==> src/rtl/fetch_unit_pkg.sv <==
// -----------------------------------------------------------------------------
// fetch_unit_pkg
//   Shared types and helpers for the instruction-fetch front end.
//   - fetch_state_t : fetch sequencer states (IDLE, REQ, WAIT, SQUASH)
//   - RMASK_ALL / RMASK_NONE : I-cache read-mask encodings
//   - pc_advance()  : sequential PC increment
//   The {pc,inst} queue entry type depends on INST_WIDTH, so it is declared
//   inside fetch_unit where that parameter is visible.
// -----------------------------------------------------------------------------
package fetch_unit_pkg;

    typedef enum logic [1:0] {
        IDLE   = 2'd0,
        REQ    = 2'd1,
        WAIT   = 2'd2,
        SQUASH = 2'd3
    } fetch_state_t;

    localparam logic [3:0] RMASK_ALL  = 4'hF;
    localparam logic [3:0] RMASK_NONE = 4'h0;

    function automatic logic [31:0] pc_advance(input logic [31:0] pc, input int step);
        return pc + 32'(step);
    endfunction

endpackage

==> src/rtl/fetch_fifo.sv <==
// -----------------------------------------------------------------------------
// fetch_fifo
//   Flushable circular buffer of fetched {pc,inst} entries.
//   Ports:
//     clk, rst        clock, synchronous active-high reset
//     flush           empty the queue on the next edge (wins over enq/deq)
//     enq, enq_data   write one entry at the tail
//     deq             pop the head (ignored when empty)
//     deq_data        head entry, combinational read of registered storage
//     count           occupied entries (0..DEPTH)
//     full, empty     occupancy flags
//   DEPTH must be a power of two so the pointers wrap naturally.
// -----------------------------------------------------------------------------
module fetch_fifo #(
    parameter int DEPTH = 64,
    parameter int WIDTH = 64
) (
    input  logic                       clk,
    input  logic                       rst,
    input  logic                       flush,
    input  logic                       enq,
    input  logic [WIDTH-1:0]           enq_data,
    input  logic                       deq,
    output logic [WIDTH-1:0]           deq_data,
    output logic [$clog2(DEPTH):0]     count,
    output logic                       full,
    output logic                       empty
);

    localparam int PTR_W = $clog2(DEPTH);
    localparam int CNT_W = PTR_W + 1;

    logic [WIDTH-1:0] mem_r [DEPTH];
    logic [PTR_W-1:0] head_r;
    logic [PTR_W-1:0] tail_r;
    logic [CNT_W-1:0] count_r;
    logic             enq_ok_s;
    logic             deq_ok_s;

    assign full     = (count_r == CNT_W'(DEPTH));
    assign empty    = (count_r == {CNT_W{1'b0}});
    assign count    = count_r;
    assign deq_data = mem_r[head_r];

    // A write into a full queue is only accepted when the head leaves the same cycle.
    assign enq_ok_s = enq & (~full | deq);
    assign deq_ok_s = deq & ~empty;

    // Entry storage: data only, no reset needed.
    always_ff @(posedge clk) begin
        if (enq_ok_s && !flush && !rst) begin
            mem_r[tail_r] <= enq_data;
        end
    end

    // Head/tail pointers and occupancy count.
    always_ff @(posedge clk) begin
        if (rst || flush) begin
            head_r  <= {PTR_W{1'b0}};
            tail_r  <= {PTR_W{1'b0}};
            count_r <= {CNT_W{1'b0}};
        end else begin
            if (enq_ok_s) begin
                tail_r <= tail_r + PTR_W'(1);
            end
            if (deq_ok_s) begin
                head_r <= head_r + PTR_W'(1);
            end
            case ({enq_ok_s, deq_ok_s})
                2'b10:   count_r <= count_r + CNT_W'(1);
                2'b01:   count_r <= count_r - CNT_W'(1);
                default: count_r <= count_r;
            endcase
        end
    end

endmodule

==> src/rtl/fetch_unit.sv <==
// -----------------------------------------------------------------------------
// fetch_unit
//   Instruction-fetch front end: owns the PC, issues one read at a time to a
//   blocking I-cache and buffers {pc,inst} pairs in fetch_fifo for dispatch.
//   Redirects flush the queue and restart at redirect_pc; a response belonging
//   to a request issued before the redirect is squashed. Requests are only
//   issued when the queue has room for every outstanding response.
//   Ports:
//     clk, rst                         clock, synchronous active-high reset
//     ufp_addr, ufp_rmask              I-cache request (rmask=F one cycle)
//     ufp_rdata, ufp_resp              I-cache response
//     redirect_valid, redirect_pc      flush and restart fetch
//     deq_ready, deq_valid,
//     deq_inst, deq_pc                 dispatch-side head of queue
//     iq_full, iq_count                queue occupancy
//     perf_fetch/perf_stall/perf_flush performance counters
//   Build option: define FETCH_PERF_EN to build the performance counters;
//   otherwise the perf_* ports are tied to zero.
// -----------------------------------------------------------------------------
module fetch_unit
    import fetch_unit_pkg::*;
#(
    parameter logic [31:0] RESET_PC   = 32'h1eceb000,
    parameter int          IQ_DEPTH   = 64,
    parameter int          INST_WIDTH = 32,
    parameter int          PC_STEP    = 4
) (
    input  logic                        clk,
    input  logic                        rst,
    output logic [31:0]                 ufp_addr,
    output logic [3:0]                  ufp_rmask,
    input  logic [INST_WIDTH-1:0]       ufp_rdata,
    input  logic                        ufp_resp,
    input  logic                        redirect_valid,
    input  logic [31:0]                 redirect_pc,
    input  logic                        deq_ready,
    output logic                        deq_valid,
    output logic [INST_WIDTH-1:0]       deq_inst,
    output logic [31:0]                 deq_pc,
    output logic                        iq_full,
    output logic [$clog2(IQ_DEPTH):0]   iq_count,
    output logic [31:0]                 perf_fetch,
    output logic [31:0]                 perf_stall,
    output logic [31:0]                 perf_flush
);

    localparam int CNT_W = $clog2(IQ_DEPTH) + 1;

    typedef struct packed {
        logic [31:0]           pc;
        logic [INST_WIDTH-1:0] inst;
    } fetch_entry_t;

    localparam int             ENTRY_W = $bits(fetch_entry_t);
    localparam logic [CNT_W:0] DEPTH_C = (CNT_W + 1)'(IQ_DEPTH);

    fetch_state_t     state_r;
    fetch_state_t     state_next_s;
    logic [31:0]      pc_r;
    logic [31:0]      pc_next_s;
    logic [3:0]       rmask_r;
    logic             enq_s;
    logic             flush_s;
    logic             empty_s;
    logic             full_s;
    logic [CNT_W-1:0] count_s;
    logic [CNT_W:0]   count_ext_s;
    logic             credit_idle_s;
    logic             credit_wait_s;
    fetch_entry_t     enq_entry_s;
    fetch_entry_t     head_entry_s;

    // Credit: occupied entries plus the outstanding request must stay within
    // the queue. In WAIT the responding request is the one in flight, so a new
    // request needs room for both it and the next response.
    assign count_ext_s   = {1'b0, count_s};
    assign credit_idle_s = (count_ext_s < DEPTH_C);
    assign credit_wait_s = ((count_ext_s + (CNT_W + 1)'(1)) < DEPTH_C);

    assign enq_entry_s.pc   = pc_r;
    assign enq_entry_s.inst = ufp_rdata;

    fetch_fifo #(
        .DEPTH (IQ_DEPTH),
        .WIDTH (ENTRY_W)
    ) u_fifo (
        .clk      (clk),
        .rst      (rst),
        .flush    (flush_s),
        .enq      (enq_s),
        .enq_data (enq_entry_s),
        .deq      (deq_ready),
        .deq_data (head_entry_s),
        .count    (count_s),
        .full     (full_s),
        .empty    (empty_s)
    );

    assign deq_valid = ~empty_s;
    assign deq_pc    = head_entry_s.pc;
    assign deq_inst  = head_entry_s.inst;
    assign iq_full   = full_s;
    assign iq_count  = count_s;
    assign ufp_addr  = pc_r;
    assign ufp_rmask = rmask_r;

    // Next-state, next-PC, enqueue and flush decisions.
    always_comb begin
        state_next_s = state_r;
        pc_next_s    = pc_r;
        enq_s        = 1'b0;
        flush_s      = 1'b0;
        if (redirect_valid) begin
            flush_s   = 1'b1;
            pc_next_s = redirect_pc;
            case (state_r)
                IDLE:    state_next_s = REQ;
                // The request issued this cycle is still owed a response.
                REQ:     state_next_s = SQUASH;
                // A response arriving with the redirect retires the request.
                WAIT: begin
                    if (ufp_resp) begin
                        state_next_s = REQ;
                    end else begin
                        state_next_s = SQUASH;
                    end
                end
                SQUASH: begin
                    if (ufp_resp) begin
                        state_next_s = REQ;
                    end else begin
                        state_next_s = SQUASH;
                    end
                end
                default: state_next_s = IDLE;
            endcase
        end else begin
            case (state_r)
                IDLE: begin
                    if (credit_idle_s) begin
                        state_next_s = REQ;
                    end else begin
                        state_next_s = IDLE;
                    end
                end
                REQ:     state_next_s = WAIT;
                WAIT: begin
                    if (ufp_resp) begin
                        enq_s     = 1'b1;
                        pc_next_s = pc_advance(pc_r, PC_STEP);
                        if (credit_wait_s) begin
                            state_next_s = REQ;
                        end else begin
                            state_next_s = IDLE;
                        end
                    end else begin
                        state_next_s = WAIT;
                    end
                end
                SQUASH: begin
                    if (ufp_resp) begin
                        if (credit_idle_s) begin
                            state_next_s = REQ;
                        end else begin
                            state_next_s = IDLE;
                        end
                    end else begin
                        state_next_s = SQUASH;
                    end
                end
                default: state_next_s = IDLE;
            endcase
        end
    end

    // State, PC and registered read-mask (high exactly during REQ).
    always_ff @(posedge clk) begin
        if (rst) begin
            state_r <= IDLE;
            pc_r    <= RESET_PC;
            rmask_r <= RMASK_NONE;
        end else begin
            state_r <= state_next_s;
            pc_r    <= pc_next_s;
            rmask_r <= (state_next_s == REQ) ? RMASK_ALL : RMASK_NONE;
        end
    end

`ifdef FETCH_PERF_EN
    logic [31:0] perf_fetch_r;
    logic [31:0] perf_stall_r;
    logic [31:0] perf_flush_r;

    // Wrapping event counters: enqueues, credit stalls, redirects.
    always_ff @(posedge clk) begin
        if (rst) begin
            perf_fetch_r <= 32'h0;
            perf_stall_r <= 32'h0;
            perf_flush_r <= 32'h0;
        end else begin
            if (enq_s) begin
                perf_fetch_r <= perf_fetch_r + 32'h1;
            end
            if ((state_r == IDLE) && !credit_idle_s) begin
                perf_stall_r <= perf_stall_r + 32'h1;
            end
            if (redirect_valid) begin
                perf_flush_r <= perf_flush_r + 32'h1;
            end
        end
    end

    assign perf_fetch = perf_fetch_r;
    assign perf_stall = perf_stall_r;
    assign perf_flush = perf_flush_r;
`else
    assign perf_fetch = 32'h0;
    assign perf_stall = 32'h0;
    assign perf_flush = 32'h0;
`endif

endmodule
==> config.mk <==
export PLATFORM = ihp-sg13g2
export DESIGN_NAME = fetch_unit
export DESIGN_NICKNAME = d
export VERILOG_FILES = /design/src/rtl/fetch_unit_pkg.sv /design/src/rtl/fetch_fifo.sv /design/src/rtl/fetch_unit.sv
export SDC_FILE = /design/constraint.sdc
export NUM_CORES = 2
export LEC_CHECK = 0
export BUFFER_PORTS_ARGS = -buffer_cell sg13g2_buf_4
export CAP_MARGIN = 30
export CORE_AREA = 22 22 667 928
export DETAILED_ROUTE_END_ITERATION = 8
export DIE_AREA = 0 0 689 950
export PLACE_DENSITY = 0.82
export SETUP_SLACK_MARGIN = 0.3
export SLEW_MARGIN = 20
export SYNTH_ARGS = -nofsm -noshare
export SYNTH_HDL_FRONTEND = slang
export SYNTH_SLANG_ARGS = --single-unit
==> constraint.sdc <==
create_clock -name clk -period 2.8 [get_ports clk]
set_input_delay 0.84 -clock clk [delete_from_list [all_inputs] [get_ports clk]]
set_output_delay 0.84 -clock clk [all_outputs]
set_load 0.01 [all_outputs]
==> ihp-sg13g2_excerpts/config.mk <==
# Some lines of ihp-sg13g2/config.mk
# A value set with ?= is a default, which the design's own settings replace.
export DONT_USE_CELLS += \
sg13g2_lgcp_1 \
sg13g2_sighold \
sg13g2_slgcp_1 \
sg13g2_dfrbp_2
export IO_PLACER_V ?= Metal2
export IO_PLACER_H ?= Metal3
export CORE_MARGIN ?= 17.5
export PLACE_DENSITY ?= 0.65
export MIN_ROUTING_LAYER    ?= Metal2
export MAX_ROUTING_LAYER    ?= Metal5
==> ihp-sg13g2_excerpts/tech.lef <==
# Some lines of ihp-sg13g2/lef/sg13g2_tech.lef
LAYER Metal2
  TYPE ROUTING ;
  DIRECTION VERTICAL ;
  PITCH 0.48 ;
  WIDTH 0.20 ;
END Metal2
LAYER Metal3
  TYPE ROUTING ;
  DIRECTION HORIZONTAL ;
  PITCH 0.42 ;
  WIDTH 0.20 ;
END Metal3
LAYER Metal4
  TYPE ROUTING ;
  DIRECTION VERTICAL ;
  PITCH 0.48 ;
  WIDTH 0.20 ;
END Metal4
LAYER Metal5
  TYPE ROUTING ;
  DIRECTION HORIZONTAL ;
  PITCH 0.42 ;
  WIDTH 0.20 ;
END Metal5
# Some lines of ihp-sg13g2/lef/sg13g2_stdcell.lef
SITE CoreSite
  CLASS CORE ;
  SIZE 0.48 BY 3.78 ;
END CoreSite
==> ihp-sg13g2_excerpts/setRC.tcl <==
# Some lines of ihp-sg13g2/setRC.tcl
# kohm/um and pF/um, for estimates until the routed wires are extracted.
set_layer_rc -layer Metal2 -resistance 2.53519E-03 -capacitance 1.69121E-04
set_layer_rc -layer Metal3 -resistance 1.54329E-03 -capacitance 1.82832E-04
set_layer_rc -layer Metal4 -resistance 6.31424E-04 -capacitance 1.66454E-04
set_layer_rc -layer Metal5 -resistance 6.84051E-04 -capacitance 8.57431E-05
set_wire_rc -signal -resistance 2.07259E-03 -capacitance 1.73072E-04
set_wire_rc -clock -resistance 2.48603E-03 -capacitance 1.44812E-04
==> ihp-sg13g2_excerpts/cells.lib <==
/* An excerpt, not the whole library; the values are those that the flow read. Cells: for some kinds
   of gate, the type with the most instances after synthesis. It also covers part of the worst setup
   path after synthesis. Some of that path's arcs have their delay table, with only the index points
   near the path's slews and loads. Where several tables fit an arc's edges, the slowest sets its
   delay; tables that set no delay on this path are left out. Other cells, attributes and tables are
   omitted. */
/* ihp-sg13g2/lib/sg13g2_stdcell_typ_1p20V_25C.lib */
library (sg13g2_stdcell_typ_1p20V_25C) {
  delay_model : table_lookup;
  capacitive_load_unit (1,pf);
  leakage_power_unit : "1pW";
  time_unit : "1ns";
  voltage_unit : "1V";
  input_threshold_pct_fall : 50;
  input_threshold_pct_rise : 50;
  nom_temperature : 25;
  nom_voltage : 1.2;
  output_threshold_pct_fall : 50;
  output_threshold_pct_rise : 50;
  slew_lower_threshold_pct_fall : 20;
  slew_lower_threshold_pct_rise : 20;
  slew_upper_threshold_pct_fall : 80;
  slew_upper_threshold_pct_rise : 80;
  operating_conditions (sg13g2_stdcell_typ_1p20V_25C) {
    process : 1;
    temperature : 25;
    voltage : 1.2;
  }
  lu_table_template (TIMING_DELAY_7x7ds1) {
    variable_1 : input_net_transition;
    variable_2 : total_output_net_capacitance;
  }
  cell (sg13g2_a21o_1) {
    area : 12.7008;
    pin (X) {
      direction : "output";
      function : "((A1*A2)+B1)";
      timing () {
        related_pin : "A1";
        timing_sense : positive_unate;
        timing_type : combinational;
        when : "!B1";
        cell_fall (TIMING_DELAY_7x7ds1) {
          index_1 ("0.0186, 0.0966, 0.174");
          index_2 ("0.001, 0.0234");
          values ( \
            "0.0920313, 0.15567", \
            "0.121914, 0.18623", \
            "0.142003, 0.208081" \
          );
        }
      }
    }
    pin (A1) {
      direction : "input";
      capacitance : 0.00271758;
    }
    pin (A2) {
      direction : "input";
      capacitance : 0.00280734;
    }
    pin (B1) {
      direction : "input";
      capacitance : 0.00263163;
    }
  }
  cell (sg13g2_buf_1) {
    area : 7.2576;
    cell_leakage_power : 110.317;
    pin (X) {
      direction : "output";
      function : "A";
    }
    pin (A) {
      direction : "input";
      capacitance : 0.00226339;
    }
  }
  cell (sg13g2_buf_4) {
    area : 14.5152;
    pin (X) {
      direction : "output";
      function : "A";
      timing () {
        related_pin : "A";
        timing_sense : positive_unate;
        timing_type : combinational;
        cell_rise (TIMING_DELAY_7x7ds1) {
          index_1 ("0.0186, 0.0966, 0.174");
          index_2 ("0.001, 0.0936, 0.156");
          values ( \
            "0.0708627, 0.146472, 0.190494", \
            "0.112562, 0.189354, 0.233147", \
            "0.142069, 0.221334, 0.264958" \
          );
        }
      }
    }
    pin (A) {
      direction : "input";
      capacitance : 0.00370215;
    }
  }
  cell (sg13g2_buf_8) {
    area : 23.5872;
    pin (X) {
      direction : "output";
      function : "A";
      timing () {
        related_pin : "A";
        timing_sense : positive_unate;
        timing_type : combinational;
        cell_rise (TIMING_DELAY_7x7ds1) {
          index_1 ("0.0186, 0.0966");
          index_2 ("0.001, 0.1872");
          values ( \
            "0.0558704, 0.128711", \
            "0.0936785, 0.167695" \
          );
        }
      }
    }
    pin (A) {
      direction : "input";
      capacitance : 0.00856578;
    }
  }
  cell (sg13g2_dfrbpq_1) {
    area : 48.9888;
    cell_leakage_power : 510.516;
    pin (Q) {
      direction : "output";
      function : "IQ";
      timing () {
        related_pin : "CLK";
        timing_sense : non_unate;
        timing_type : rising_edge;
        cell_rise (TIMING_DELAY_7x7ds1) {
          index_1 ("0.0186, 0.0966");
          index_2 ("0.001, 0.0234");
          values ( \
            "0.156312, 0.221556", \
            "0.193883, 0.259702" \
          );
        }
      }
    }
    pin (CLK) {
      direction : "input";
      capacitance : 0.00276968;
    }
    pin (D) {
      direction : "input";
      capacitance : 0.00141962;
    }
    pin (RESET_B) {
      direction : "input";
      capacitance : 0.00508666;
    }
    ff (IQ,IQN) {
      clear : "RESET_B'";
      clocked_on : "CLK";
      next_state : "D";
    }
  }
  cell (sg13g2_mux2_1) {
    area : 18.144;
    cell_leakage_power : 246.339;
    pin (X) {
      direction : "output";
      function : "(!S*A0)+(S*A1)";
    }
    pin (A0) {
      direction : "input";
      capacitance : 0.00278055;
    }
    pin (A1) {
      direction : "input";
      capacitance : 0.00288461;
    }
    pin (S) {
      direction : "input";
      capacitance : 0.00505031;
    }
  }
  cell (sg13g2_mux4_1) {
    area : 38.1024;
    pin (X) {
      direction : "output";
      function : "(A0*(!S0*!S1))+(A1*(S0*!S1))+(A2*(!S0*S1))+(A3*(S0*S1))";
      timing () {
        related_pin : "A1";
        timing_sense : positive_unate;
        timing_type : combinational;
        cell_fall (TIMING_DELAY_7x7ds1) {
          index_1 ("0.0186, 0.0966");
          index_2 ("0.001, 0.0234, 0.039");
          values ( \
            "0.161784, 0.241322, 0.280499", \
            "0.192336, 0.271941, 0.311543" \
          );
        }
      }
      timing () {
        related_pin : "S0";
        timing_sense : negative_unate;
        timing_type : combinational;
        when : "(A2 * !A3 * S1)";
        cell_fall (TIMING_DELAY_7x7ds1) {
          index_1 ("0.0186, 0.0966, 0.174");
          index_2 ("0.001, 0.0234, 0.039");
          values ( \
            "0.194835, 0.275779, 0.316005", \
            "0.234428, 0.315231, 0.355565", \
            "0.259685, 0.3404, 0.380296" \
          );
        }
      }
    }
    pin (A0) {
      direction : "input";
      capacitance : 0.0027824;
    }
    pin (A1) {
      direction : "input";
      capacitance : 0.00275974;
    }
    pin (A2) {
      direction : "input";
      capacitance : 0.00278105;
    }
    pin (A3) {
      direction : "input";
      capacitance : 0.00284281;
    }
    pin (S0) {
      direction : "input";
      capacitance : 0.00824878;
    }
    pin (S1) {
      direction : "input";
      capacitance : 0.00501805;
    }
  }
}
Word level (Yosys, flattened, before mapping)
Memories as Yosys holds them, arrays and structs flattened. A register that Yosys moved wholly into a read port is not among the register bits.
Index checks and enable logic that the tools add are counted.
{"block": "word_totals", "register_bits": 57, "ram_bits": 4096, "input_bits": 69, "out_inout_bits": 205, "wordCells": 60, "n_memories": 1}
{"memory": "u_fifo.mem_r", "words": 64, "word_bits": 64, "read_ports": 1, "rd_ports_with_merged_regs": 1, "wr": 1, "line_no": "fetch_fifo.sv:33", "text": "logic [WIDTH-1:0] mem_r [DEPTH];"}
{"block": "op_classes", "n_addsub": 6, "n_lt_le_gt_ge": 2, "n_eq_ne": 7, "muxes": 21, "bitwise": 5, "reduce_logical": 12}
{"op": "32-bit two-way mux", "n": 3}
{"op": "32-bit by 3-bit adder with 32-bit output (second input constant)", "n": 1}
{"op": "7-bit one-hot mux with 2 select lines", "n": 1}
{"op": "6-bit by 1-bit adder with 6-bit output (second input constant)", "n": 2}
{"op": "6-bit two-way mux", "n": 2}
{"op": "7-bit by 1-bit adder with 8-bit output (second input constant)", "n": 1}
{"op": "8-bit by 7-bit < comparator with 1-bit output (second input constant)", "n": 1}
{"op": "1-bit two-way mux", "n": 8}
{"op": "2-bit two-way mux", "n": 4}
{"op": "2-bit one-hot mux with 4 select lines", "n": 1}
{"op": "7-bit by 1-bit adder with 7-bit output (second input constant)", "n": 1}
{"op": "7-bit == test (second input constant)", "n": 1}
{"op": "7-bit logical NOT", "n": 1}
{"op": "7-bit < comparator (second input constant)", "n": 1}
{"op": "7-bit by 1-bit subtractor with 7-bit output (second input constant)", "n": 1}
{"op": "2-bit by 1-bit == test with 1-bit output (second input constant)", "n": 3}
{"op": "2-bit == test (second input constant)", "n": 3}
{"op": "2-bit one-hot mux with 3 select lines", "n": 1}
{"op": "2-bit nonzero test", "n": 3}
{"op": "4-bit two-way mux", "n": 1}
{"op": "1-bit AND", "n": 2}
{"op": "1-bit logical AND", "n": 2}
{"op": "1-bit logical NOT", "n": 2}
{"op": "2-bit logical NOT", "n": 1}
{"op": "other kinds (5)", "n": 6}

Logic depth before layout (Yosys ltp)
{"block": "depth", "word_depth": 8, "mapped_depth": 13, "depth_no_buf": 6}

By module
A second synthesis with hierarchy kept.
{"block": "unflattened", "cells_unflattened": 12443, "hier_area_um2": 356860.0}
{"mod": "fetch_fifo", "instances": 1, "cells_per_inst": 12083, "area_per_inst_um2": 352267.8}
{"mod": "fetch_unit", "instances": 1, "cells_per_inst": 360, "area_per_inst_um2": 4592.2}

Least setup slack after synthesis
Ideal clock, no wire load.
{"block": "synth_timing", "path_kind": "flip-flop to output port", "start": "register (tool-made name)", "end": "output port deq_inst[17]", "arrival_time_ns": 1.398, "t_required_ns": 1.960, "setup_slack_ns": 0.562, "stages_incl_launch_ff": 9, "n_path_buf": 5, "path_cell_list": "dfrbpq_1 > buf_8 > buf_4 > buf_4 > buf_4 > buf_4 > mux4_1 > mux4_1 > a21o_1"}
{"item": "to (decl)", "line_no": "fetch_unit.sv:38", "text": "output logic [INST_WIDTH-1:0] deq_inst,"}

Use of the excerpt's cells after synthesis
{"lib_cell": "dfrbpq_1", "n": 4156, "area_um2": 203597.5}
{"lib_cell": "mux2_1", "n": 4130, "area_um2": 74934.7}
{"lib_cell": "mux4_1", "n": 1129, "area_um2": 43017.6}
{"lib_cell": "buf_1", "n": 680, "area_um2": 4935.2}
{"lib_cell": "buf_8", "n": 230, "area_um2": 5425.1}
{"lib_cell": "buf_4", "n": 209, "area_um2": 3033.7}
{"lib_cell": "a21o_1", "n": 14, "area_um2": 177.8}
{"lib_cell": "types not in the excerpt (33)", "n": 1801, "area_um2": 24588.9}
{"lib_cell": "all cells", "n": 12349, "area_um2": 359710.4}

Cell delays on the worst setup path before layout
Ideal clock, no wire load.
{"block": "synth_path_start", "path_kind": "flip-flop to output port", "launch_clock_arrival_ns": 0.0000}
{"lib_cell": "dfrbpq_1", "arc": "CLK to Q", "edges": "rise to rise", "input_transition_ns": 0.0000, "load_pF": 0.0087, "cell_delay_ns": 0.1698, "out_arrival_ns": 0.1698}
{"lib_cell": "buf_8", "arc": "A to X", "edges": "rise to rise", "input_transition_ns": 0.0467, "load_pF": 0.0281, "cell_delay_ns": 0.0802, "out_arrival_ns": 0.2499}
{"lib_cell": "buf_4", "arc": "A to X", "edges": "rise to rise", "input_transition_ns": 0.0287, "load_pF": 0.0392, "cell_delay_ns": 0.1075, "out_arrival_ns": 0.3574}
{"lib_cell": "buf_4", "arc": "A to X", "edges": "rise to rise", "input_transition_ns": 0.0556, "load_pF": 0.0854, "cell_delay_ns": 0.1601, "out_arrival_ns": 0.5175}
{"lib_cell": "buf_4", "arc": "A to X", "edges": "rise to rise", "input_transition_ns": 0.0996, "load_pF": 0.0876, "cell_delay_ns": 0.1856, "out_arrival_ns": 0.7031}
{"lib_cell": "buf_4", "arc": "A to X", "edges": "rise to rise", "input_transition_ns": 0.1020, "load_pF": 0.0602, "cell_delay_ns": 0.1639, "out_arrival_ns": 0.8670}
{"lib_cell": "mux4_1", "arc": "S0 to X", "edges": "rise to fall", "input_transition_ns": 0.0771, "load_pF": 0.0027, "cell_delay_ns": 0.2307, "out_arrival_ns": 1.0977}
{"lib_cell": "mux4_1", "arc": "A1 to X", "edges": "fall to fall", "input_transition_ns": 0.0377, "load_pF": 0.0027, "cell_delay_ns": 0.1754, "out_arrival_ns": 1.2731}
{"lib_cell": "a21o_1", "arc": "A1 to X", "edges": "fall to fall", "input_transition_ns": 0.0378, "load_pF": 0.0100, "cell_delay_ns": 0.1250, "out_arrival_ns": 1.3982}
{"block": "synth_capture", "arrival_time_ns": 1.3982, "t_required_ns": 1.9600, "setup_slack_ns": 0.5618}

==> results.cfg <==
[flow_run]
drv_cap = 0

[clock_network]
clock-sinks = 4156
root_buffer = buf_16
numCtsBuffers = 657
clk_latency_ps = 520
clk_pin_slew_ps = 30
cts_tree = built
clock_path_buffers = 4
ctsHtreeMaxLevel = 7
cts_hold_buf = 0

[sta]
finalHoldViolCount = 0
relSlewSlack_pct = 70.98
worst_slack_ps = -627.2
max_freq_ghz = 0.2918
finalSetupViolCount = 64
max_slew.worst_pin.slew_ps = 727.6
skew_ps = 21.60
rsz0062_at_grt = yes
period_share_pct = 122.4
period_needed_ps = 3427
finalMaxSlewViolations = 0
drv_fanout = 12

[layout]
mostFrequentLayoutCells = tiehi, dfrbpq_1, mux2_1
layout.cells.non_filler = 18670
fin_nets = 18610
n_fill_cell = 19400
drive_above_1_share_pct = 13.58
area_growth_pct = 22.23
final_common_cell = tiehi

[run_status]
failed_checks = max-fanout violations, negative setup slack
outcome = finished with violations

[worst_setup_path]
rr_startpoint = u_fifo.count[3]
cp_cell_sequence = buf_8 > buf_8 > buf_2 > nor2b_2 > buf_4 > a221oi_1 > o21ai_1 > o21ai_1 > o21ai_1 > buf_4 > buf_8
crit_path_max_fanout = 8
slowest_stage = o21ai_1
slowest_delay_ps = 480
cp.required_ps = 1960
endpoint_kind = primary output
start_kind = flip-flop
crit_buf_inv = 6
path_delay_family = buffers and inverters
path_class = flip-flop to primary output
arrival_ps = 2590

[die]
die_h_um = 950
start_util_pct = 61.77
fp.coreArea_um2 = 582400
fp.dieW_um = 689
io_pins = 274
rows = 239
dieArea_um2 = 654600
tap_cells = 0

[logic_synthesis]
ys_seq_elements = 4156
synthDistinctLibCells = 40
synth_area_um2 = 359700
synth_ff_type = dfrbpq_1
netlist_instances = 12350
postSynthAreaPerCell_um2 = 29.13
yosysSeqAreaShare_pct = 56.60
yosys_warnings = 1

[power_and_ir_drop]
comb_power_share_pct = 6.1
pwr-share-clk_pct = 39.9
power.total_mw = 149.9
p_int_mw = 125.9
powerDensity_nw_per_um2 = 340.9
ir_drop_uv = 11630
switchingPower_mw = 23.95
p_sw_share_pct = 15.98
power.leakage_nw = 13080
seq_power_share_pct = 54.0

[placement]
portBuffers = 177
gp_congestion = 0.5046
dp_slack_ps = -534.9
dp_hpwl_mm = 619.5
dpl.cell_count = 17650

[global_route]
antenna_found_initial = 24
grt.overflow.total = 0
track_usage_pct = 16.22
grt_first_pass_wirelength_mm = 1184
grt_max_degree = 17
grt_pass1_vias = 125500

[routing]
metal3_wirelength_mm = 355.9
finalWirelength_mm = 876.1
dr_wl_metal4_mm = 67.92
via_count = 126500
ant_nets = 0
via_per_inst = 6.773
drcViolationCount = 0
drtIter0Drc = 10400
top_layer = Metal5
wl_per_cell_um = 46.92
drt_first_pass_iters = 6
wl_metal2_mm = 449.5

[hold_path]
min_path_type = flip-flop to flip-flop
hp-start = u_fifo.mem_r[35][61]
-- flip-flops by register name, summed over array words and instances (netlist names), named ones only --
name           cells
state_r            2
ufp_rmask          1
u_fifo.head_r      6
u_fifo.tail_r      6
u_fifo.count       7
u_fifo.mem_r    4096
ufp_addr          32
-- area by class of cell --
class / instances / area (um2) / area share [%]
Sequential cell: 4156 / 203600 / 46.31
Multi-Input combinational cell: 6644 / 131400 / 29.88
Timing Repair Buffer: 2802 / 38370 / 8.728
Clock buffer: 777 / 35240 / 8.016
Tie cell: 4252 / 30860 / 7.018
Inverter: 26 / 143.3 / 0.03260
Antenna cell: 15 / 81.65 / 0.01857
Clock inverter: 1 / 10.89 / 0.002476
-- cells in the mapped netlist, types with 5 or more instances --
| library cell | number | area (um2) |
|---|---|---|
| a221oi_1 | 37 | 537.1 |
| o21ai_1 | 267 | 2422 |
| nor3_1 | 18 | 163.3 |
| and2_1 | 26 | 235.9 |
| mux4_1 | 1129 | 43020 |
| dfrbpq_1 | 4156 | 203600 |
| nand2_1 | 284 | 2061 |
| a21o_1 | 14 | 177.8 |
| or2_1 | 15 | 136.1 |
| nand2_2 | 40 | 435.5 |
| nor4_1 | 5 | 54.43 |
| buf_8 | 230 | 5425 |
| buf_2 | 176 | 1597 |
| inv_1 | 26 | 141.5 |
| nor2_1 | 108 | 783.8 |
| nand2b_1 | 79 | 716.7 |
| buf_4 | 209 | 3034 |
| buf_16 | 226 | 10250 |
| mux2_1 | 4130 | 74930 |
| a21oi_1 | 150 | 1361 |
| nand4_1 | 10 | 108.9 |
| nor3_2 | 5 | 81.65 |
| xor2_1 | 13 | 188.7 |
| a22oi_1 | 91 | 987.2 |
| buf_1 | 680 | 4935 |
| xnor2_1 | 27 | 391.9 |
| nand3_1 | 69 | 626.0 |
| nor2b_1 | 100 | 907.2 |
-- repair_timing --
action,CTS,global route
setup endpoints to repair,65,115
setup buffers,107,120
resized for setup,796,281
pin swaps,131,122
-- final timing paths --
path,endpoint,slack (ps),cells past startpoint
setup / recovery,deq_inst[31],-630,11
hold / removal,u_fifo.mem_r[35][61],280,2
setup reg to reg,u_fifo.mem_r[9][56],450,11
hold reg to reg,u_fifo.mem_r[35][61],280,2
-- tightest hold or removal path, stage by stage (launching register included) --
cell and delay (ps):
dfrbpq_1 170, nand2_1 40, o21ai_1 40
-- through the flow --
stage / hold WS [ps] / util [%] / setup TNS, ps / area, um2
after floorplan: 262.2 / - / 0 / 390600
after CTS: 249.5 / 74.80 / -39460 / 435600
after global placement: 270.8 / 67.42 / -12890 / 392700
final: 281.6 / 75.50 / -26710 / 439700
after global routing: 257.5 / 75.49 / -51700 / 439700
after detailed placement: 275.8 / 67.43 / -17210 / 392700
-- power by group through the flow --
stage / sequential, mW / clock [mW] / combinational, mW
6_report: 81.0 / 59.8 / 9.14
5_1_grt: 81.0 / 61.4 / 9.61
4_1_cts: 81.0 / 59.1 / 8.47
3_5_place_dp: 81.6 / 0 / 7.42
3_3_place_gp: 81.6 / 0 / 7.38
2_1_floorplan: 81.6 / 0 / 4.98
-- logic make-up (layout without fill, tap and decap cells) --
family	count (synthesis)	after routing	share of synthesized area, %
AOI/OAI and AO/OA	559	559	1.525
and+or+nand+nor	786	786	1.862
xor gates and xnor gates	40	40	0.1614
buffers and inverters	1547	3606	7.057
DFF	4156	4156	56.60
other	2	4267	0.004035
muxes	5259	5259	32.79
-- layer usage --
metal,track usage [%],vias to the layer above
Metal4,2.005,123
Metal3,24.10,5658
Metal5,0.08962,-
Metal1,-,58240
Metal2,40.34,62460
Note: power is estimated with default switching activity, not from simulation.
